$ cat src/rtl/tlul_arb_pkg.sv
// Helpers for the M:1 TL-UL round-robin socket.
//   ARB_MAX_HOSTS : widest host count the socket supports.
//   arb_idx_t     : host index wide enough for ARB_MAX_HOSTS.
//   rr_scan       : first requester found scanning ptr, ptr+1, ... mod m.
package tlul_arb_pkg;

  localparam int ARB_MAX_HOSTS = 8;

  typedef logic [2:0] arb_idx_t;

  // With no requester the pointer is returned; callers gate with |req.
  function automatic arb_idx_t rr_scan(input logic [ARB_MAX_HOSTS-1:0] req,
                                       input arb_idx_t                 ptr,
                                       input int                       m);
    arb_idx_t pick;
    logic     found;
    int       idx;
    pick  = ptr;
    found = 1'b0;
    for (int k = 0; k < ARB_MAX_HOSTS; k++) begin
      idx = (int'(ptr) + k) % m;
      if (k < m && !found && req[idx[2:0]]) begin
        pick  = idx[2:0];
        found = 1'b1;
      end
    end
    return pick;
  endfunction

endpackage

$ cat src/rtl/tlul_pkg.sv
// TL-UL channel structures shared by hosts, devices and the crossbar sockets.
//   tl_h2d_t : host-to-device A channel plus the host's D-channel ready.
//   tl_d2h_t : device-to-host D channel plus the device's A-channel ready.
package tlul_pkg;

  typedef struct packed {
    logic        a_valid;
    logic [2:0]  a_opcode;
    logic [2:0]  a_param;
    logic [1:0]  a_size;
    logic [7:0]  a_source;
    logic [31:0] a_address;
    logic [3:0]  a_mask;
    logic [31:0] a_data;
    logic        d_ready;
  } tl_h2d_t;

  typedef struct packed {
    logic        d_valid;
    logic [2:0]  d_opcode;
    logic [2:0]  d_param;
    logic [1:0]  d_size;
    logic [7:0]  d_source;
    logic        d_sink;
    logic [31:0] d_data;
    logic        d_error;
    logic        a_ready;
  } tl_d2h_t;

endpackage

$ cat src/rtl/tlul_rr_arbiter_m1_if.sv
// Bus bundle between M TL-UL hosts and one shared TL-UL device port.
//   tl_h_i : host requests (M entries)     tl_h_o : host responses / a_ready
//   tl_d_o : request toward the device      tl_d_i : device response / a_ready
// slave  : view taken by the arbiter socket.
// master : view taken by whatever drives the hosts and models the device.
interface tlul_rr_arbiter_m1_if #(
  parameter int M = 2
) ();

  tlul_pkg::tl_h2d_t [M-1:0] tl_h_i;
  tlul_pkg::tl_d2h_t [M-1:0] tl_h_o;
  tlul_pkg::tl_h2d_t         tl_d_o;
  tlul_pkg::tl_d2h_t         tl_d_i;

  modport slave (
    input  tl_h_i,
    input  tl_d_i,
    output tl_h_o,
    output tl_d_o
  );

  modport master (
    output tl_h_i,
    output tl_d_i,
    input  tl_h_o,
    input  tl_d_o
  );

endinterface

$ cat src/rtl/tlul_arb_idx_fifo.sv
// Return-index FIFO: remembers which host issued each in-flight request.
//   clk_i, rst_ni      : clock, synchronous active-low reset
//   push_i, wdata_i    : enqueue a host index (ignored when full)
//   pop_i              : dequeue the head (ignored when empty)
//   rdata_o            : head entry
//   count_o            : number of stored entries
//   full_o, empty_o    : occupancy flags
module tlul_arb_idx_fifo #(
  parameter  int Width = 1,
  parameter  int Depth = 4,
  localparam int AddrW = (Depth > 1) ? $clog2(Depth) : 1,
  localparam int CntW  = $clog2(Depth + 1)
) (
  input  logic             clk_i,
  input  logic             rst_ni,
  input  logic             push_i,
  input  logic [Width-1:0] wdata_i,
  input  logic             pop_i,
  output logic [Width-1:0] rdata_o,
  output logic [CntW-1:0]  count_o,
  output logic             full_o,
  output logic             empty_o
);

  logic [Width-1:0] mem_q [Depth];
  logic [Width-1:0] mem_d [Depth];
  logic [AddrW-1:0] wr_ptr_q, wr_ptr_d;
  logic [AddrW-1:0] rd_ptr_q, rd_ptr_d;
  logic [CntW-1:0]  count_q, count_d;
  logic             do_push, do_pop;

  assign full_o  = (count_q == CntW'(Depth));
  assign empty_o = (count_q == '0);
  assign count_o = count_q;
  assign rdata_o = mem_q[rd_ptr_q];

  always_comb begin
    do_push  = push_i & ~full_o;
    do_pop   = pop_i & ~empty_o;
    mem_d    = mem_q;
    wr_ptr_d = wr_ptr_q;
    rd_ptr_d = rd_ptr_q;
    count_d  = count_q;
    if (do_push) begin
      mem_d[wr_ptr_q] = wdata_i;
      wr_ptr_d = (wr_ptr_q == AddrW'(Depth - 1)) ? '0 : wr_ptr_q + 1'b1;
    end
    if (do_pop) begin
      rd_ptr_d = (rd_ptr_q == AddrW'(Depth - 1)) ? '0 : rd_ptr_q + 1'b1;
    end
    // push and pop together leave the count alone
    if (do_push && !do_pop) begin
      count_d = count_q + 1'b1;
    end else if (do_pop && !do_push) begin
      count_d = count_q - 1'b1;
    end
  end

  always_ff @(posedge clk_i) begin
    if (!rst_ni) begin
      for (int i = 0; i < Depth; i++) mem_q[i] <= '0;
      wr_ptr_q <= '0;
      rd_ptr_q <= '0;
      count_q  <= '0;
    end else begin
      mem_q    <= mem_d;
      wr_ptr_q <= wr_ptr_d;
      rd_ptr_q <= rd_ptr_d;
      count_q  <= count_d;
    end
  end

endmodule

$ cat src/rtl/tlul_rr_arbiter_m1.sv
// M:1 TL-UL socket: round-robin A-channel grant with in-order D-channel
// return routing. The device must answer in request order.
//   clk_i, rst_ni    : clock, synchronous active-low reset
//   tl               : host and device TL-UL channels (slave view)
//   gnt_idx_o        : host granted on the A channel (valid with tl_d_o.a_valid)
//   outstanding_o    : accepted, unanswered requests
//   err_unexp_rsp_o  : one-cycle pulse after a response with nothing outstanding
module tlul_rr_arbiter_m1
  import tlul_pkg::*;
  import tlul_arb_pkg::*;
#(
  parameter  int M              = 2,
  parameter  int MaxOutstanding = 4,
  localparam int IdxW           = $clog2(M),
  localparam int CntW           = $clog2(MaxOutstanding + 1)
) (
  input  logic                       clk_i,
  input  logic                       rst_ni,
  tlul_rr_arbiter_m1_if.slave        tl,
  output logic [IdxW-1:0]            gnt_idx_o,
  output logic [CntW-1:0]            outstanding_o,
  output logic                       err_unexp_rsp_o
);

  logic [M-1:0]    req;
  logic [IdxW-1:0] rr_ptr_q, rr_ptr_d;
  logic [IdxW-1:0] lock_idx_q, lock_idx_d;
  logic            lock_q, lock_d;
  logic            err_q, err_d;
  logic [IdxW-1:0] gnt;
  logic [IdxW-1:0] head;
  logic            a_valid_out, a_hs;
  logic            d_ready_out, d_hs;
  logic            fifo_full, fifo_empty;
  logic [CntW-1:0] fifo_cnt;

  always_comb begin
    for (int i = 0; i < M; i++) req[i] = tl.tl_h_i[i].a_valid;
  end

  always_comb begin
    // A pending stalled request keeps its grant until the device takes it.
    gnt = lock_q ? lock_idx_q
                 : IdxW'(rr_scan(ARB_MAX_HOSTS'(req), arb_idx_t'(rr_ptr_q), M));
    // Full blocks new grants even if a pop happens this cycle; the freed
    // slot becomes usable on the next cycle.
    a_valid_out = ~fifo_full & (lock_q ? tl.tl_h_i[lock_idx_q].a_valid : |req);
    a_hs        = a_valid_out & tl.tl_d_i.a_ready;
    // With nothing outstanding the device D channel is drained.
    d_ready_out = fifo_empty ? 1'b1 : tl.tl_h_i[head].d_ready;
    d_hs        = tl.tl_d_i.d_valid & d_ready_out & ~fifo_empty;
    err_d       = tl.tl_d_i.d_valid & fifo_empty;

    lock_d     = lock_q;
    lock_idx_d = lock_idx_q;
    if (a_hs) begin
      lock_d = 1'b0;
    end else if (a_valid_out) begin
      lock_d     = 1'b1;
      lock_idx_d = gnt;
    end

    rr_ptr_d = rr_ptr_q;
    if (a_hs) begin
      rr_ptr_d = (gnt == IdxW'(M - 1)) ? '0 : gnt + 1'b1;
    end
  end

  always_comb begin
    tl.tl_d_o         = tl.tl_h_i[gnt];
    tl.tl_d_o.a_valid = a_valid_out;
    tl.tl_d_o.d_ready = d_ready_out;
    for (int i = 0; i < M; i++) begin
      tl.tl_h_o[i]         = tl.tl_d_i;
      tl.tl_h_o[i].a_ready = a_valid_out & tl.tl_d_i.a_ready & (gnt == IdxW'(i));
      tl.tl_h_o[i].d_valid = tl.tl_d_i.d_valid & ~fifo_empty & (head == IdxW'(i));
    end
  end

  tlul_arb_idx_fifo #(
    .Width (IdxW),
    .Depth (MaxOutstanding)
  ) u_idx_fifo (
    .clk_i   (clk_i),
    .rst_ni  (rst_ni),
    .push_i  (a_hs),
    .wdata_i (gnt),
    .pop_i   (d_hs),
    .rdata_o (head),
    .count_o (fifo_cnt),
    .full_o  (fifo_full),
    .empty_o (fifo_empty)
  );

  always_ff @(posedge clk_i) begin
    if (!rst_ni) begin
      rr_ptr_q   <= '0;
      lock_q     <= 1'b0;
      lock_idx_q <= '0;
      err_q      <= 1'b0;
    end else begin
      rr_ptr_q   <= rr_ptr_d;
      lock_q     <= lock_d;
      lock_idx_q <= lock_idx_d;
      err_q      <= err_d;
    end
  end

  assign gnt_idx_o       = gnt;
  assign outstanding_o   = fifo_cnt;
  assign err_unexp_rsp_o = err_q;

endmodule

$ cat src/flat_wrapper.sv
// flat-port wrapper written by rule: the top's interface ports become plain ports
module tlul_rr_arbiter_m1_flat import tlul_pkg::*; import tlul_arb_pkg::*;
#(
  parameter  int M              = 2,
  parameter  int MaxOutstanding = 4,
  localparam int IdxW           = $clog2(M),
  localparam int CntW           = $clog2(MaxOutstanding + 1)
)
  (clk_i, rst_ni, gnt_idx_o, outstanding_o, err_unexp_rsp_o, tl_tl_h_i, tl_tl_d_i, tl_tl_h_o, tl_tl_d_o);
  tlul_rr_arbiter_m1_if #(.M(M)) tl_i ();
  input  logic clk_i;
  input  logic rst_ni;
  output logic [IdxW-1:0] gnt_idx_o;
  output logic [CntW-1:0] outstanding_o;
  output logic err_unexp_rsp_o;
  input wire logic [$bits(tl_i.tl_h_i)-1:0] tl_tl_h_i;
  input wire logic [$bits(tl_i.tl_d_i)-1:0] tl_tl_d_i;
  output wire logic [$bits(tl_i.tl_h_o)-1:0] tl_tl_h_o;
  output wire logic [$bits(tl_i.tl_d_o)-1:0] tl_tl_d_o;
  assign tl_i.tl_h_i = tl_tl_h_i;
  assign tl_i.tl_d_i = tl_tl_d_i;
  assign tl_tl_h_o = tl_i.tl_h_o;
  assign tl_tl_d_o = tl_i.tl_d_o;
  tlul_rr_arbiter_m1 #(.M(M), .MaxOutstanding(MaxOutstanding)) u_core (.clk_i(clk_i), .rst_ni(rst_ni), .tl(tl_i), .gnt_idx_o(gnt_idx_o), .outstanding_o(outstanding_o), .err_unexp_rsp_o(err_unexp_rsp_o));
endmodule
$ cat config.mk
export PLATFORM = ihp-sg13g2
export DESIGN_NAME = tlul_rr_arbiter_m1_flat
export DESIGN_NICKNAME = d
export VERILOG_FILES = /design/src/rtl/tlul_arb_pkg.sv /design/src/rtl/tlul_pkg.sv /design/src/rtl/tlul_rr_arbiter_m1_if.sv /design/src/rtl/tlul_arb_idx_fifo.sv /design/src/rtl/tlul_rr_arbiter_m1.sv /design/src/flat_wrapper.sv
export SDC_FILE = /design/constraint.sdc
export NUM_CORES = 1
export LEC_CHECK = 0
export BUFFER_PORTS_ARGS = -buffer_cell sg13g2_buf_2
export CAP_MARGIN = 10
export CORE_UTILIZATION = 33
export DETAILED_ROUTE_END_ITERATION = 10
export GPL_TIMING_DRIVEN = 1
export PLACE_DENSITY = 0.88
export SYNTH_ARGS = -nofsm -noshare
export SYNTH_HDL_FRONTEND = slang
export SYNTH_SLANG_ARGS = --single-unit
$ cat constraint.sdc
create_clock -name clk_i -period 2.5 [get_ports clk_i]
set_input_delay 0.375 -clock clk_i [delete_from_list [all_inputs] [get_ports clk_i]]
set_output_delay 0.375 -clock clk_i [all_outputs]
set_load 0.05 [all_outputs]
$ cat ihp-sg13g2_excerpts/config.mk
# Excerpt of ihp-sg13g2/config.mk
# A value set with ?= is a default, which the design's own settings replace.
export DONT_USE_CELLS += \
sg13g2_lgcp_1 \
sg13g2_sighold \
sg13g2_slgcp_1 \
sg13g2_dfrbp_2
export IO_PLACER_V ?= Metal2
export IO_PLACER_H ?= Metal3
export MIN_ROUTING_LAYER    ?= Metal2
export MAX_ROUTING_LAYER    ?= Metal5
$ cat ihp-sg13g2_excerpts/tech.lef
# Excerpt of ihp-sg13g2/lef/sg13g2_tech.lef
LAYER Metal2
  TYPE ROUTING ;
  DIRECTION VERTICAL ;
  PITCH 0.48 ;
  WIDTH 0.20 ;
END Metal2
LAYER Metal3
  TYPE ROUTING ;
  DIRECTION HORIZONTAL ;
  PITCH 0.42 ;
  WIDTH 0.20 ;
END Metal3
LAYER Metal4
  TYPE ROUTING ;
  DIRECTION VERTICAL ;
  PITCH 0.48 ;
  WIDTH 0.20 ;
END Metal4
LAYER Metal5
  TYPE ROUTING ;
  DIRECTION HORIZONTAL ;
  PITCH 0.42 ;
  WIDTH 0.20 ;
END Metal5
# Excerpt of ihp-sg13g2/lef/sg13g2_stdcell.lef
SITE CoreSite
  CLASS CORE ;
  SIZE 0.48 BY 3.78 ;
END CoreSite
$ cat ihp-sg13g2_excerpts/setRC.tcl
# Excerpt of ihp-sg13g2/setRC.tcl
# Resistance in kohm and capacitance in pF, per um of wire. Final timing uses extracted values instead.
set_layer_rc -layer Metal2 -resistance 2.53519E-03 -capacitance 1.69121E-04
set_layer_rc -layer Metal3 -resistance 1.54329E-03 -capacitance 1.82832E-04
set_layer_rc -layer Metal4 -resistance 6.31424E-04 -capacitance 1.66454E-04
set_layer_rc -layer Metal5 -resistance 6.84051E-04 -capacitance 8.57431E-05
set_wire_rc -signal -resistance 2.07259E-03 -capacitance 1.73072E-04
set_wire_rc -clock -resistance 2.48603E-03 -capacitance 1.44812E-04
$ cat ihp-sg13g2_excerpts/cells.lib
/* An excerpt, not the whole library; the values are those that the flow read. It holds, for a
   selection of cell families, the type with the most total area after synthesis of run 1. It also
   covers part of the worst setup path after layout of run 1. Some of that path's arcs have their
   delay table, in full. Everything else is left out. */
/* ihp-sg13g2/lib/sg13g2_stdcell_typ_1p20V_25C.lib */
library (sg13g2_stdcell_typ_1p20V_25C) {
  delay_model : table_lookup;
  capacitive_load_unit (1,pf);
  leakage_power_unit : "1pW";
  time_unit : "1ns";
  voltage_unit : "1V";
  nom_temperature : 25;
  nom_voltage : 1.2;
  operating_conditions (sg13g2_stdcell_typ_1p20V_25C) {
    process : 1;
    temperature : 25;
    voltage : 1.2;
  }
  lu_table_template (TIMING_DELAY_7x7ds1) {
    variable_1 : input_net_transition;
    variable_2 : total_output_net_capacitance;
  }
  cell (sg13g2_buf_1) {
    area : 7.2576;
    cell_leakage_power : 110.317;
    pin (X) {
      direction : "output";
      function : "A";
    }
    pin (A) {
      direction : "input";
      capacitance : 0.00226339;
    }
  }
  cell (sg13g2_buf_2) {
    area : 9.072;
    pin (X) {
      direction : "output";
      function : "A";
      timing () {
        related_pin : "A";
        timing_sense : positive_unate;
        timing_type : combinational;
        cell_fall (TIMING_DELAY_7x7ds1) {
          index_1 ("0.0186, 0.0966, 0.174, 0.3294, 0.6408, 1.263, 2.5074");
          index_2 ("0.001, 0.0468, 0.078, 0.1296, 0.216, 0.36, 0.6");
          values ( \
            "0.0610477, 0.122568, 0.157706, 0.215185, 0.311077, 0.470558, 0.736255", \
            "0.0973287, 0.160149, 0.195372, 0.252816, 0.348678, 0.508213, 0.773823", \
            "0.121182, 0.185907, 0.221283, 0.278717, 0.374545, 0.533945, 0.799671", \
            "0.154834, 0.224317, 0.259635, 0.317004, 0.4127, 0.572011, 0.837483", \
            "0.200369, 0.278554, 0.314848, 0.371552, 0.466412, 0.625818, 0.890958", \
            "0.25536, 0.348347, 0.386094, 0.442896, 0.537948, 0.696205, 0.961124", \
            "0.323575, 0.436744, 0.478766, 0.539276, 0.635419, 0.794093, 1.05872" \
          );
        }
      }
    }
    pin (A) {
      direction : "input";
      capacitance : 0.00261926;
    }
  }
  cell (sg13g2_dfrbpq_1) {
    area : 48.9888;
    cell_leakage_power : 510.516;
    pin (Q) {
      direction : "output";
      function : "IQ";
    }
    pin (CLK) {
      direction : "input";
      capacitance : 0.00276968;
    }
    pin (D) {
      direction : "input";
      capacitance : 0.00141962;
    }
    pin (RESET_B) {
      direction : "input";
      capacitance : 0.00508666;
    }
    ff (IQ,IQN) {
      clear : "RESET_B'";
      clocked_on : "CLK";
      next_state : "D";
    }
  }
  cell (sg13g2_mux2_1) {
    area : 18.144;
    cell_leakage_power : 246.339;
    pin (X) {
      direction : "output";
      function : "(!S*A0)+(S*A1)";
    }
    pin (A0) {
      direction : "input";
      capacitance : 0.00278055;
    }
    pin (A1) {
      direction : "input";
      capacitance : 0.00288461;
    }
    pin (S) {
      direction : "input";
      capacitance : 0.00505031;
    }
  }
  cell (sg13g2_nor2_1) {
    area : 7.2576;
    cell_leakage_power : 82.9235;
    pin (Y) {
      direction : "output";
      function : "!(A+B)";
    }
    pin (A) {
      direction : "input";
      capacitance : 0.00304068;
    }
    pin (B) {
      direction : "input";
      capacitance : 0.00291906;
    }
  }
  cell (sg13g2_nor2b_1) {
    area : 9.072;
    pin (Y) {
      direction : "output";
      function : "!(A+!B_N)";
      timing () {
        related_pin : "A";
        timing_sense : negative_unate;
        timing_type : combinational;
        cell_rise (TIMING_DELAY_7x7ds1) {
          index_1 ("0.0186, 0.0966, 0.174, 0.3294, 0.6408, 1.263, 2.5074");
          index_2 ("0.001, 0.0234, 0.039, 0.0648, 0.108, 0.18, 0.3");
          values ( \
            "0.035322, 0.168088, 0.258256, 0.406608, 0.655046, 1.06863, 1.75833", \
            "0.0582541, 0.20336, 0.293643, 0.442558, 0.691437, 1.1055, 1.79641", \
            "0.0706163, 0.236802, 0.328509, 0.477004, 0.725775, 1.13966, 1.83025", \
            "0.0874777, 0.29499, 0.396034, 0.549591, 0.798989, 1.21307, 1.90281", \
            "0.110197, 0.382883, 0.507566, 0.682776, 0.945476, 1.363, 2.05223", \
            "0.139934, 0.503086, 0.664438, 0.88547, 1.19399, 1.64713, 2.34657", \
            "0.178388, 0.659803, 0.878622, 1.17002, 1.56731, 2.11396, 2.89765" \
          );
        }
      }
    }
    pin (A) {
      direction : "input";
      capacitance : 0.00292348;
    }
    pin (B_N) {
      direction : "input";
      capacitance : 0.00226593;
    }
  }
  cell (sg13g2_o21ai_1) {
    area : 9.072;
    pin (Y) {
      direction : "output";
      function : "!((A1+A2)*B1)";
      timing () {
        related_pin : "A2";
        timing_sense : negative_unate;
        timing_type : combinational;
        cell_fall (TIMING_DELAY_7x7ds1) {
          index_1 ("0.0186, 0.0966, 0.174, 0.3294, 0.6408, 1.263, 2.5074");
          index_2 ("0.001, 0.0234, 0.039, 0.0648, 0.108, 0.18, 0.3");
          values ( \
            "0.0393224, 0.133673, 0.19786, 0.304057, 0.481726, 0.777599, 1.27088", \
            "0.0625656, 0.168741, 0.233757, 0.340186, 0.518086, 0.81456, 1.30742", \
            "0.0752713, 0.197652, 0.26575, 0.373535, 0.551716, 0.848064, 1.34173", \
            "0.0903018, 0.244209, 0.320506, 0.435625, 0.617644, 0.914489, 1.40805", \
            "0.105905, 0.314431, 0.408094, 0.540585, 0.739224, 1.04678, 1.54334", \
            "0.119384, 0.412472, 0.536391, 0.703169, 0.938571, 1.28172, 1.80436", \
            "0.127418, 0.532428, 0.707497, 0.935265, 1.23622, 1.65535, 2.25106" \
          );
        }
      }
    }
    pin (A1) {
      direction : "input";
      capacitance : 0.00337155;
    }
    pin (A2) {
      direction : "input";
      capacitance : 0.0033406;
    }
    pin (B1) {
      direction : "input";
      capacitance : 0.00320963;
    }
  }
  cell (sg13g2_xnor2_1) {
    area : 14.5152;
    cell_leakage_power : 194.767;
    pin (Y) {
      direction : "output";
      function : "!(A^B)";
    }
    pin (A) {
      direction : "input";
      capacitance : 0.00562179;
    }
    pin (B) {
      direction : "input";
      capacitance : 0.00508831;
    }
  }
}
Cells and area after synthesis of run 1, for the excerpt's cell types
Instances and area
  mux2_1: count 89, area 1614.8 µm²
  buf_1: count 105, area 762.0 µm²
  dfrbpq_1: count 15, area 734.8 µm²
  buf_2: count 8, area 72.6 µm²
  nor2_1: count 9, area 65.3 µm²
  xnor2_1: count 4, area 58.1 µm²
  o21ai_1: count 5, area 45.4 µm²
  nor2b_1: count 3, area 27.2 µm²
  other types (21): count 48, area 497.1 µm²
  all cells: count 286, area 3877.4 µm²

Slew, load and delay along the final worst setup path of run 1
Loads are pin plus wire capacitance. Wire resistance can move a delay away from a plain table lookup.
Launch
  path kind: input to output
  arrival at the input port: 0.3750 ns
Arc by arc
  buf_2: timing arc A -> X, edges fall -> fall, input wire delay 0.0000 ns, input slew 0.0001 ns, output load 0.0143 pF, cell delay 0.0701 ns
  nor2b_1: timing arc A -> Y, edges fall -> rise, input wire delay 0.0002 ns, input slew 0.0334 ns, output load 0.0046 pF, cell delay 0.0612 ns
  o21ai_1: timing arc A2 -> Y, edges rise -> fall, input wire delay 0.0000 ns, input slew 0.0570 ns, output load 0.0044 pF, cell delay 0.0661 ns
  o21ai_1: timing arc A2 -> Y, edges fall -> rise, input wire delay 0.0000 ns, input slew 0.0461 ns, output load 0.0146 pF, cell delay 0.1664 ns
  buf_8: timing arc A -> X, edges rise -> rise, input wire delay 0.0001 ns, input slew 0.1744 ns, output load 0.0241 pF, cell delay 0.1277 ns
  buf_1: timing arc A -> X, edges rise -> rise, input wire delay 0.0005 ns, input slew 0.0324 ns, output load 0.0314 pF, cell delay 0.1434 ns
  buf_1: timing arc A -> X, edges rise -> rise, input wire delay 0.0003 ns, input slew 0.1334 ns, output load 0.0515 pF, cell delay 0.2375 ns
  mux2_1: timing arc S -> X, edges rise -> fall, input wire delay 0.0004 ns, input slew 0.2143 ns, output load 0.0058 pF, cell delay 0.2154 ns
  buf_2: timing arc A -> X, edges fall -> fall, input wire delay 0.0001 ns, input slew 0.0418 ns, output load 0.0545 pF, cell delay 0.1419 ns
End of the path
  arrival: 1.6073 ns
  data required time: 2.1250 ns
  setup slack: 0.5177 ns

==> results of run 1 <==
[worst paths after layout]
| kind | to | slack [ns] | cells past startpoint |
|---|---|---|---|
| min | u_core.rr_ptr_q | 0.32 | 2 |
| max reg2reg | u_core.u_idx_fifo.count_o[1] | 1.19 | 6 |
| min reg2reg | u_core.rr_ptr_q | 0.32 | 2 |
| max | tl_tl_d_o[15] | 0.52 | 9 |
[cells in the final DEF (no fill, tap or decap), drive strengths merged, types with 2 or more instances in the layout]
master and instances:
and2 5, inv 6, dfrbpq 15, nor3 5, o21ai 5, nor2 9, a21oi 5, a21o 2
buf 297, nand2b 4, nor2b 4, mux2 89, nand3 6, xnor2 4, nand2 3, nand3b 2
tiehi 15, or2 2
[critical path: cells and delay by family]
kind                   cells  cell delay [ns]
multiplexers               1             0.22
AO/OA/AOI/OAI              2             0.24
buffers and inverters      5             0.72
AND/OR/NAND/NOR            1             0.06
[cells by family (layout without fill, tap and decap cells)]
logic type	Yosys count	in the layout
other	1	15
and+or+nand+nor	44	44
buffers and inverters	119	303
DFF	15	15
muxes	90	90
xor gates and xnor gates	5	5
AOI/OAI and AO/OA	12	12
[layout make-up]
cell class | instances | area [um2] | area share [%]
clock inverter | 1 | 5.443 | 0.09340
multi-input combinational | 151 | 2248 | 38.57
timing repair buffer | 292 | 2629 | 45.11
clock buffer | 5 | 72.58 | 1.245
tie | 15 | 108.9 | 1.868
inverter | 5 | 29.03 | 0.4981
sequential | 15 | 734.8 | 12.61
[metrics by stage]
step                util (%)  worst slack [ns]
floorplan                  -            0.7236
global placement       50.30            0.5499
detailed placement     50.30            0.5214
CTS                    50.98            0.5236
global route           50.98            0.3966
finish                 50.98            0.5177
[report_power, final]
group	internal (mW)	switching, mW	total [mW]
clock	0.0742	0.0544	0.129
combinational	0.352	0.523	0.874
sequential	0.359	0.0175	0.377
[sequential cells by signal, indices dropped and copies added (netlist names)]
register                    cells
u_core.u_idx_fifo.mem_q         4
u_core.u_idx_fifo.count_o       3
u_core.u_idx_fifo.rd_ptr_q      2
u_core.u_idx_fifo.wr_ptr_q      2
u_core.err_unexp_rsp_o          1
u_core.lock_idx_q               1
u_core.lock_q                   1
u_core.rr_ptr_q                 1
[layer usage]
layer	global-route usage [%]	wire length [um]	vias to the layer above
Metal1	-	-	1262
Metal2	22.19	7796	1143
Metal3	18.28	8854	69
Metal4	0.2498	436	0
Metal5	0	0	-
==> flow_summary.toml, run 1 <==
[routing]
first_pass_iters = 4
wl_per_cell_um = 35.30
vias_per_cell = 5.112
routed_wl_um = 17090
post-route-drc-count = 0
vias = 2474
drtIter0Drc = 145
antenna_left = 0

[power]
power.density_nw_per_um2 = 236.8
p_leak_nw = 393.8
total_power_mw = 1.380
ir_worst_vdd_v = 0.001551

[synthesis]
synth-xor-area-share_pct = 1.872
synthFlopType = "dfrbpq_1"
synthCells = 286
synth_area_per_cell_um2 = 13.56
synth_cell_type_count = 29
synth_compound_area_share_pct = 2.995
netlist_top_cells_count = "105 x buf_1, 89 x mux2_1, 15 x dfrbpq_1, 9 x nor2_1, 8 x buf_2"
synth.most_common_cell = "buf_1"
synth_comb_area_leader = "multiplexers"
synthSimpleGateAreaFrac_pct = 10.48
ys_seq_elements = 15
synth_warnings = 1
syn_area_um2 = 3877
synth_top_area_share_pct = 41.65
ys_seq_area_share_pct = 18.95
synth_top_area_cell = "mux2_1"
ys_top_cells_by_area = "mux2_1 42%, buf_1 20%, dfrbpq_1 19%"
synthMuxAreaShare_pct = 42.63

[timing]
post-route-period-util_pct = 79.29
fin_crit_ns = 1.982
holdWs_ns = 0.3150
relSlewSlack_pct = 90.84
setup_tns_ns = 0
finalMaxSlewViolations = 0
drv_fanout = 0
fmax_ghz = 0.5045
setup_viol = 0
hold_viol = 0
worst_slew_pin_slew_ns = 0.2298
fin_worst_skew_ns = 0.003383
rsz0062_at_grt = "no"

[global_routing]
antenna_found_initial = 0
grt_pass1_vias = 2569
grt_pass1_wl_um = 22160
grt_max_degree = 9
grt_overflow = 0
grt_usage_pct = 10.08

[layout]
num-fill-cells = 673
final_cells = 484
final_nets = 711
layout-drive-gt1-share_pct = 58.06
design_area_um2 = 5828
antenna_cells = 0
area_growth_pct = 50.30

[floorplanning]
rows = 28
core-area_um2 = 11430
die_area_um2 = 20560
ios = 421
die_w_um = 143.4
die_h_um = 143.4
taps = 0
initial_core_util_pct = 33.92

[min_path]
hold_class = "reg2reg"
hp-start = "u_core.rr_ptr_q"

[critical_path]
crit_path_max_incr_delay_ns = 0.24
arrival_ns = 1.61
worstSetupStartpointType = "primary input"
worst_setup_path_end_kind = "primary output"
reg2reg_from = "u_core.u_idx_fifo.rd_ptr_q[1]"
crit_start = "tl_tl_h_i[85]"
crit_path_cell_trace = "buf_2 > nor2b_1 > o21ai_1 > o21ai_1 > buf_8 > buf_1 > buf_1 > mux2_1 > buf_2"
worstSetupPathType = "in2out"
critical_path.max_fanout = 8
cp.required_ns = 2.12
slowest_stage = "buf_1"

[clock_network]
clock_sinks = 15
insertion_delay_ns = 0.18
clk_pin_slew_worst_paths_ns = 0.04
cts-resized-gates = 0
h-tree-depth = 2
cts_setup_buffers = 0
cts_tree = "done"
clockBufferDepth = 2
root_buffer = "buf_4"
cts-buffers-inserted = 5
hold_buffers = 0

[place]
place_inst = 478
place_area_um2 = 5750
place_congestion = 0.5486
portBuffers = 270
dp_hpwl_um = 15930

[status]
status = "complete, no violations"

[job]
maxCapViolations = 0
Note: power is estimated with default switching activity, not from simulation.
==> inputs of run 2 (changes only) <==
Settings changed: CORE_UTILIZATION 33 to 31, PLACE_DENSITY 0.88 to 0.84.
Clock period 2.5 ns to 2.1 ns, I/O delays scaled along.
==> run 2 against run 1 <==
Effect of this change: die area grew 4.9%; final area shrank 0.40%; non-clock buffer count shrank 2; cell count shrank 0.41%; critical endpoint is now tl_tl_d_o[27].
==> flow_summary.toml, run 2 (synthesis gave the netlist of run 1 again) <==
[power]
p_int_mw = 0.9313
p_comb_share_pct = 62.9
p_sw_mw = 0.7036
total_power_mw = 1.635
power.density_nw_per_um2 = 281.8
ir_worst_vdd_v = 0.002194
pwr-share-seq_pct = 27.5
p_clk_share_pct = 9.6
switching_share_pct = 43.02
p_leak_nw = 443.9

[layout]
final_cells = 482
antenna_cells = 0
final_common_cell = "buf_2"
postLayoutCoreUtil_pct = 47.55
top_register = "u_core.u_idx_fifo.mem_q"
area_growth_pct = 49.70
final_cell_mix = "276 x buf_2, 89 x mux2_1, 15 x dfrbpq_1, 15 x tiehi, 14 x buf_1"
final_nets = 709
num-fill-cells = 736
design_area_um2 = 5804
largest_register_ffs = 4
layout-drive-gt1-share_pct = 58.92

[job]
maxCapViolations = 0

[routing]
vias = 2546
post-route-drc-count = 0
drtIter0Drc = 129
routed_wl_um = 16670
wl_per_cell_um = 34.59
first_pass_iters = 4
vias_per_cell = 5.282
antenna_left = 0

[critical_path]
critPathTopFamily = "buffers and inverters"
cp.required_ns = 1.78
arrival_ns = 1.56
critPathMostFrequentCell = "buf_2"
worst_setup_path_end_kind = "primary output"
critical_path.max_fanout = 8
crit_buf_inv = 4
crit_path_cell_trace = "nor2b_1 > o21ai_1 > o21ai_1 > buf_2 > buf_2 > buf_1 > mux2_1 > buf_2"
worstSetupPathType = "reg2out"
worstSetupStartpointType = "flip-flop"
crit_path_max_incr_delay_ns = 0.23
slowest_stage = "buf_1"

[timing]
finalMaxSlewViolations = 0
fin_crit_ns = 1.874
setup_viol = 0
layout_setup_ws_ns = 0.2259
rsz0062_at_grt = "no"
post-route-period-util_pct = 89.24
fin_worst_skew_ns = 0.002995
drv_fanout = 0
hold_viol = 0
setup_tns_ns = 0
fmax_ghz = 0.5336
worst_slew_pin_slew_ns = 0.2549
relSlewSlack_pct = 89.83
holdWs_ns = 0.3049

[place]
dp_slack_ns = 0.2629
place_congestion = 0.6056
dp_hpwl_um = 15330
place_inst = 476
portBuffers = 270
place_area_um2 = 5726

[floorplanning]
rows = 29
initial_core_util_pct = 31.76
taps = 0
ios = 421
die_h_um = 146.8
die_w_um = 146.8
die_area_um2 = 21560
core-area_um2 = 12210

[global_routing]
grt_pass1_wl_um = 22280
grt_max_degree = 9
grt_pass1_vias = 2636
grt_usage_pct = 9.598
grt_overflow = 0
antenna_found_initial = 0

[clock_network]
clk_pin_slew_worst_paths_ns = 0.04
cts-buffers-inserted = 5
root_buffer = "buf_4"
clockBufferDepth = 2
hold_buffers = 0
clock_sinks = 15
cts_setup_buffers = 0
h-tree-depth = 2
cts_tree = "done"
cts-resized-gates = 0
insertion_delay_ns = 0.18

[min_path]
hold_class = "in2reg"

[status]
status = "complete, no violations"
## run 2: cell types whose count changed in the layout (fill, tap and decap cells not counted)
| cell | previous run | this run |
|---|---|---|
| buf_2 | 272 | 276 |
| buf_8 | 1 | 0 |
| buf_1 | 19 | 14 |
## run 2: final timing paths
path / endpoint / cells past startpoint / slack, ns / start
setup / recovery: tl_tl_d_o[27] / 8 / 0.23 / u_core.rr_ptr_q
hold / removal: u_core.err_unexp_rsp_o / 2 / 0.30 / tl_tl_d_i[51]
setup reg to reg: u_core.u_idx_fifo.mem_q[2] / 7 / 0.71 / u_core.lock_idx_q
hold reg to reg: u_core.rr_ptr_q / 2 / 0.30 / u_core.rr_ptr_q
## run 2: layout make-up
class	instances	area [um2]	share of cell area (%)
clock buffer	5	72.58	1.250
clock inverter	1	5.443	0.09378
inverter	5	29.03	0.5002
multi-input combinational	151	2248	38.73
sequential	15	734.8	12.66
tie	15	108.9	1.876
timing repair buffer	290	2605	44.89
## run 2: routing by layer
metal / up-vias / wire length [um] / global-route usage [%]
Metal5: - / 0 / 0
Metal1: 1256 / - / -
Metal4: 0 / 279 / 0.1073
Metal3: 70 / 7571 / 15.89
Metal2: 1220 / 8822 / 23.25
## run 2: power by group through the flow
stage / sequential [mW] / combinational, mW / clock [mW]
floorplan: 0.471 / 0.881 / 0
global placement: 0.451 / 1.02 / 0
detailed placement: 0.453 / 1.03 / 0
CTS: 0.449 / 1.03 / 0.159
global route: 0.452 / 1.08 / 0.174
finish: 0.449 / 1.03 / 0.157
==> inputs of run 3 (changes only) <==
Settings changed: CORE_UTILIZATION 31 to 30, PLACE_DENSITY 0.84 to 0.81, SKIP_CTS_REPAIR_TIMING from default to 1.
==> run 3 against run 2 <==
Effect of this change: via count grew 2.3%; cell count is the same; core utilization shrank 0.72 points; first-iteration DRC count grew 17%; routed wire length grew 9.4%; flip-flop and latch count is the same; setup slack gained 0.025 ns; critical endpoint is now tl_tl_d_o[78]; highest routed layer is now Metal5.
==> flow_summary.toml, run 3 (synthesis gave the netlist of run 1 again) <==
[status]
status = "complete, no violations"

[layout]
largest_register_ffs = 4
layout-drive-gt1-share_pct = 58.51
final_cell_mix = "273 x buf_2, 89 x mux2_1, 16 x buf_1"
final_nets = 709
antenna_cells = 0
area_growth_pct = 49.98
postLayoutCoreUtil_pct = 46.83
top_register = "u_core.u_idx_fifo.mem_q"
final_common_cell = "buf_2"

[global_routing]
grt_usage_pct = 10.05
grt_overflow = 0
grt_pass1_vias = 2623
grt_pass1_wl_um = 23430
grt_max_degree = 9
antenna_found_initial = 0

[clock_network]
clock_sinks = 15
root_buffer = "buf_4"
cts-buffers-inserted = 5
h-tree-depth = 2
clk_pin_slew_worst_paths_ns = 0.04
insertion_delay_ns = 0.18
clockBufferDepth = 2
cts_tree = "done"

[floorplanning]
core-area_um2 = 12420
taps = 0
die_area_um2 = 22110
die_w_um = 148.7
die_h_um = 148.7
initial_core_util_pct = 31.22
rows = 29
ios = 421

[timing]
setup_viol = 0
setup_tns_ns = 0
fmax_ghz = 0.5409
worst_slew_pin_slew_ns = 0.2252
fin_worst_skew_ns = 0.005689
hold_viol = 0
post-route-period-util_pct = 88.04
fin_crit_ns = 1.849
rsz0062_at_grt = "no"
relSlewSlack_pct = 91.02
finalMaxSlewViolations = 0
drv_fanout = 0

[critical_path]
crit_path_cell_trace = "nor2b_1 > o21ai_1 > o21ai_1 > buf_2 > buf_8 > buf_1 > mux2_1 > buf_2"
crit_buf_inv = 4
worstSetupPathType = "reg2out"
arrival_ns = 1.53
crit_path_max_incr_delay_ns = 0.21
slowest_stage = "mux2_1"
r2r_cells = 6
reg2reg_from = "u_core.u_idx_fifo.rd_ptr_q[1]"
critical_path.max_fanout = 8
worst_setup_path_end_kind = "primary output"
crit_end = "tl_tl_d_o[78]"
crit_start = "u_core.rr_ptr_q"
regToRegEndpoint = "u_core.u_idx_fifo.count_o[1]"
cp.required_ns = 1.78
worstSetupPathDepth = 8
critPathTopFamily = "buffers and inverters"
r2r_setup_slack_ns = 0.73
worstSetupStartpointType = "flip-flop"

[power]
power.density_nw_per_um2 = 284.2
p_leak_nw = 450.6
ir_worst_vdd_v = 0.002817

[place]
portBuffers = 270
place_congestion = 0.5659
dp_hpwl_um = 16900

[routing]
drtIter0Drc = 151
vias_per_cell = 5.405
antenna_left = 0
wl_per_cell_um = 37.85
first_pass_iters = 4
vias = 2605
post-route-drc-count = 0
routed_wl_um = 18240

[min_path]
hold_class = "in2reg"

[job]
maxCapViolations = 0
## run 3: changes by cell type in the layout (fill, tap and decap cells not counted)
| cell | previous run | this run |
|---|---|---|
| buf_8 | 0 | 1 |
| buf_1 | 14 | 16 |
| buf_2 | 276 | 273 |
## run 3: power breakdown
| part | switching, mW | internal (mW) | total (mW) |
|---|---|---|---|
| clock network | 0.0711 | 0.0886 | 0.160 |
| registers | 0.0202 | 0.427 | 0.448 |
| logic | 0.628 | 0.418 | 1.05 |
| total | 0.719 | 0.934 | 1.65 |
## run 3: layer usage
layer,part of all wire (%),routed length [um],global-route usage (%)
Metal5,0.027,5,0
Metal4,2.9,535,0.2710
Metal3,46,8380,16.66
Metal2,51,9319,24.08
## run 3: worst min-delay path by stage
stage | start | to | slack [ns] | cells past startpoint
2_1_floorplan | u_core.u_idx_fifo.mem_q[0] | u_core.u_idx_fifo.mem_q[0] | 0.28 | 2
3_3_place_gp | u_core.u_idx_fifo.mem_q[0] | u_core.u_idx_fifo.mem_q[0] | 0.30 | 2
3_5_place_dp | u_core.lock_idx_q | u_core.lock_idx_q | 0.30 | 2
4_1_cts | tl_tl_d_i[51] | u_core.err_unexp_rsp_o | 0.30 | 2
5_1_grt | tl_tl_d_i[51] | u_core.err_unexp_rsp_o | 0.30 | 2
6_report | tl_tl_d_i[51] | u_core.err_unexp_rsp_o | 0.31 | 2
## run 3: per-stage QoR
stage               power [mW]  instances  hold slack [ns]  instance area, um2  setup slack [ns]
finish                   1.653        482           0.3072                5815            0.2511
global route             1.722        482           0.2962                5815           0.07558
CTS                      1.658        482           0.3021                5815            0.2144
detailed placement       1.496        476           0.3039                5737            0.2576
global placement         1.478        476           0.2993                5737            0.2975
floorplan                1.352        300           0.2835                3979            0.4436
## run 3: final cells by class
cell class | instances | area, um2
multi-input combinational | 151 | 2248
clock inverter | 1 | 5.443
fill | 778 | 6603
inverter | 5 | 29.03
timing repair buffer | 290 | 2616
sequential | 15 | 734.8
tie | 15 | 108.9
clock buffer | 5 | 72.58
## run 3: worst register-to-register path, delay by kind of cell, from the launching register on
kind,cells,stage delay [ns]
AOI/OAI and AO/OA,2,0.25
DFF,1,0.22
muxes,2,0.46
and+or+nand+nor,2,0.30
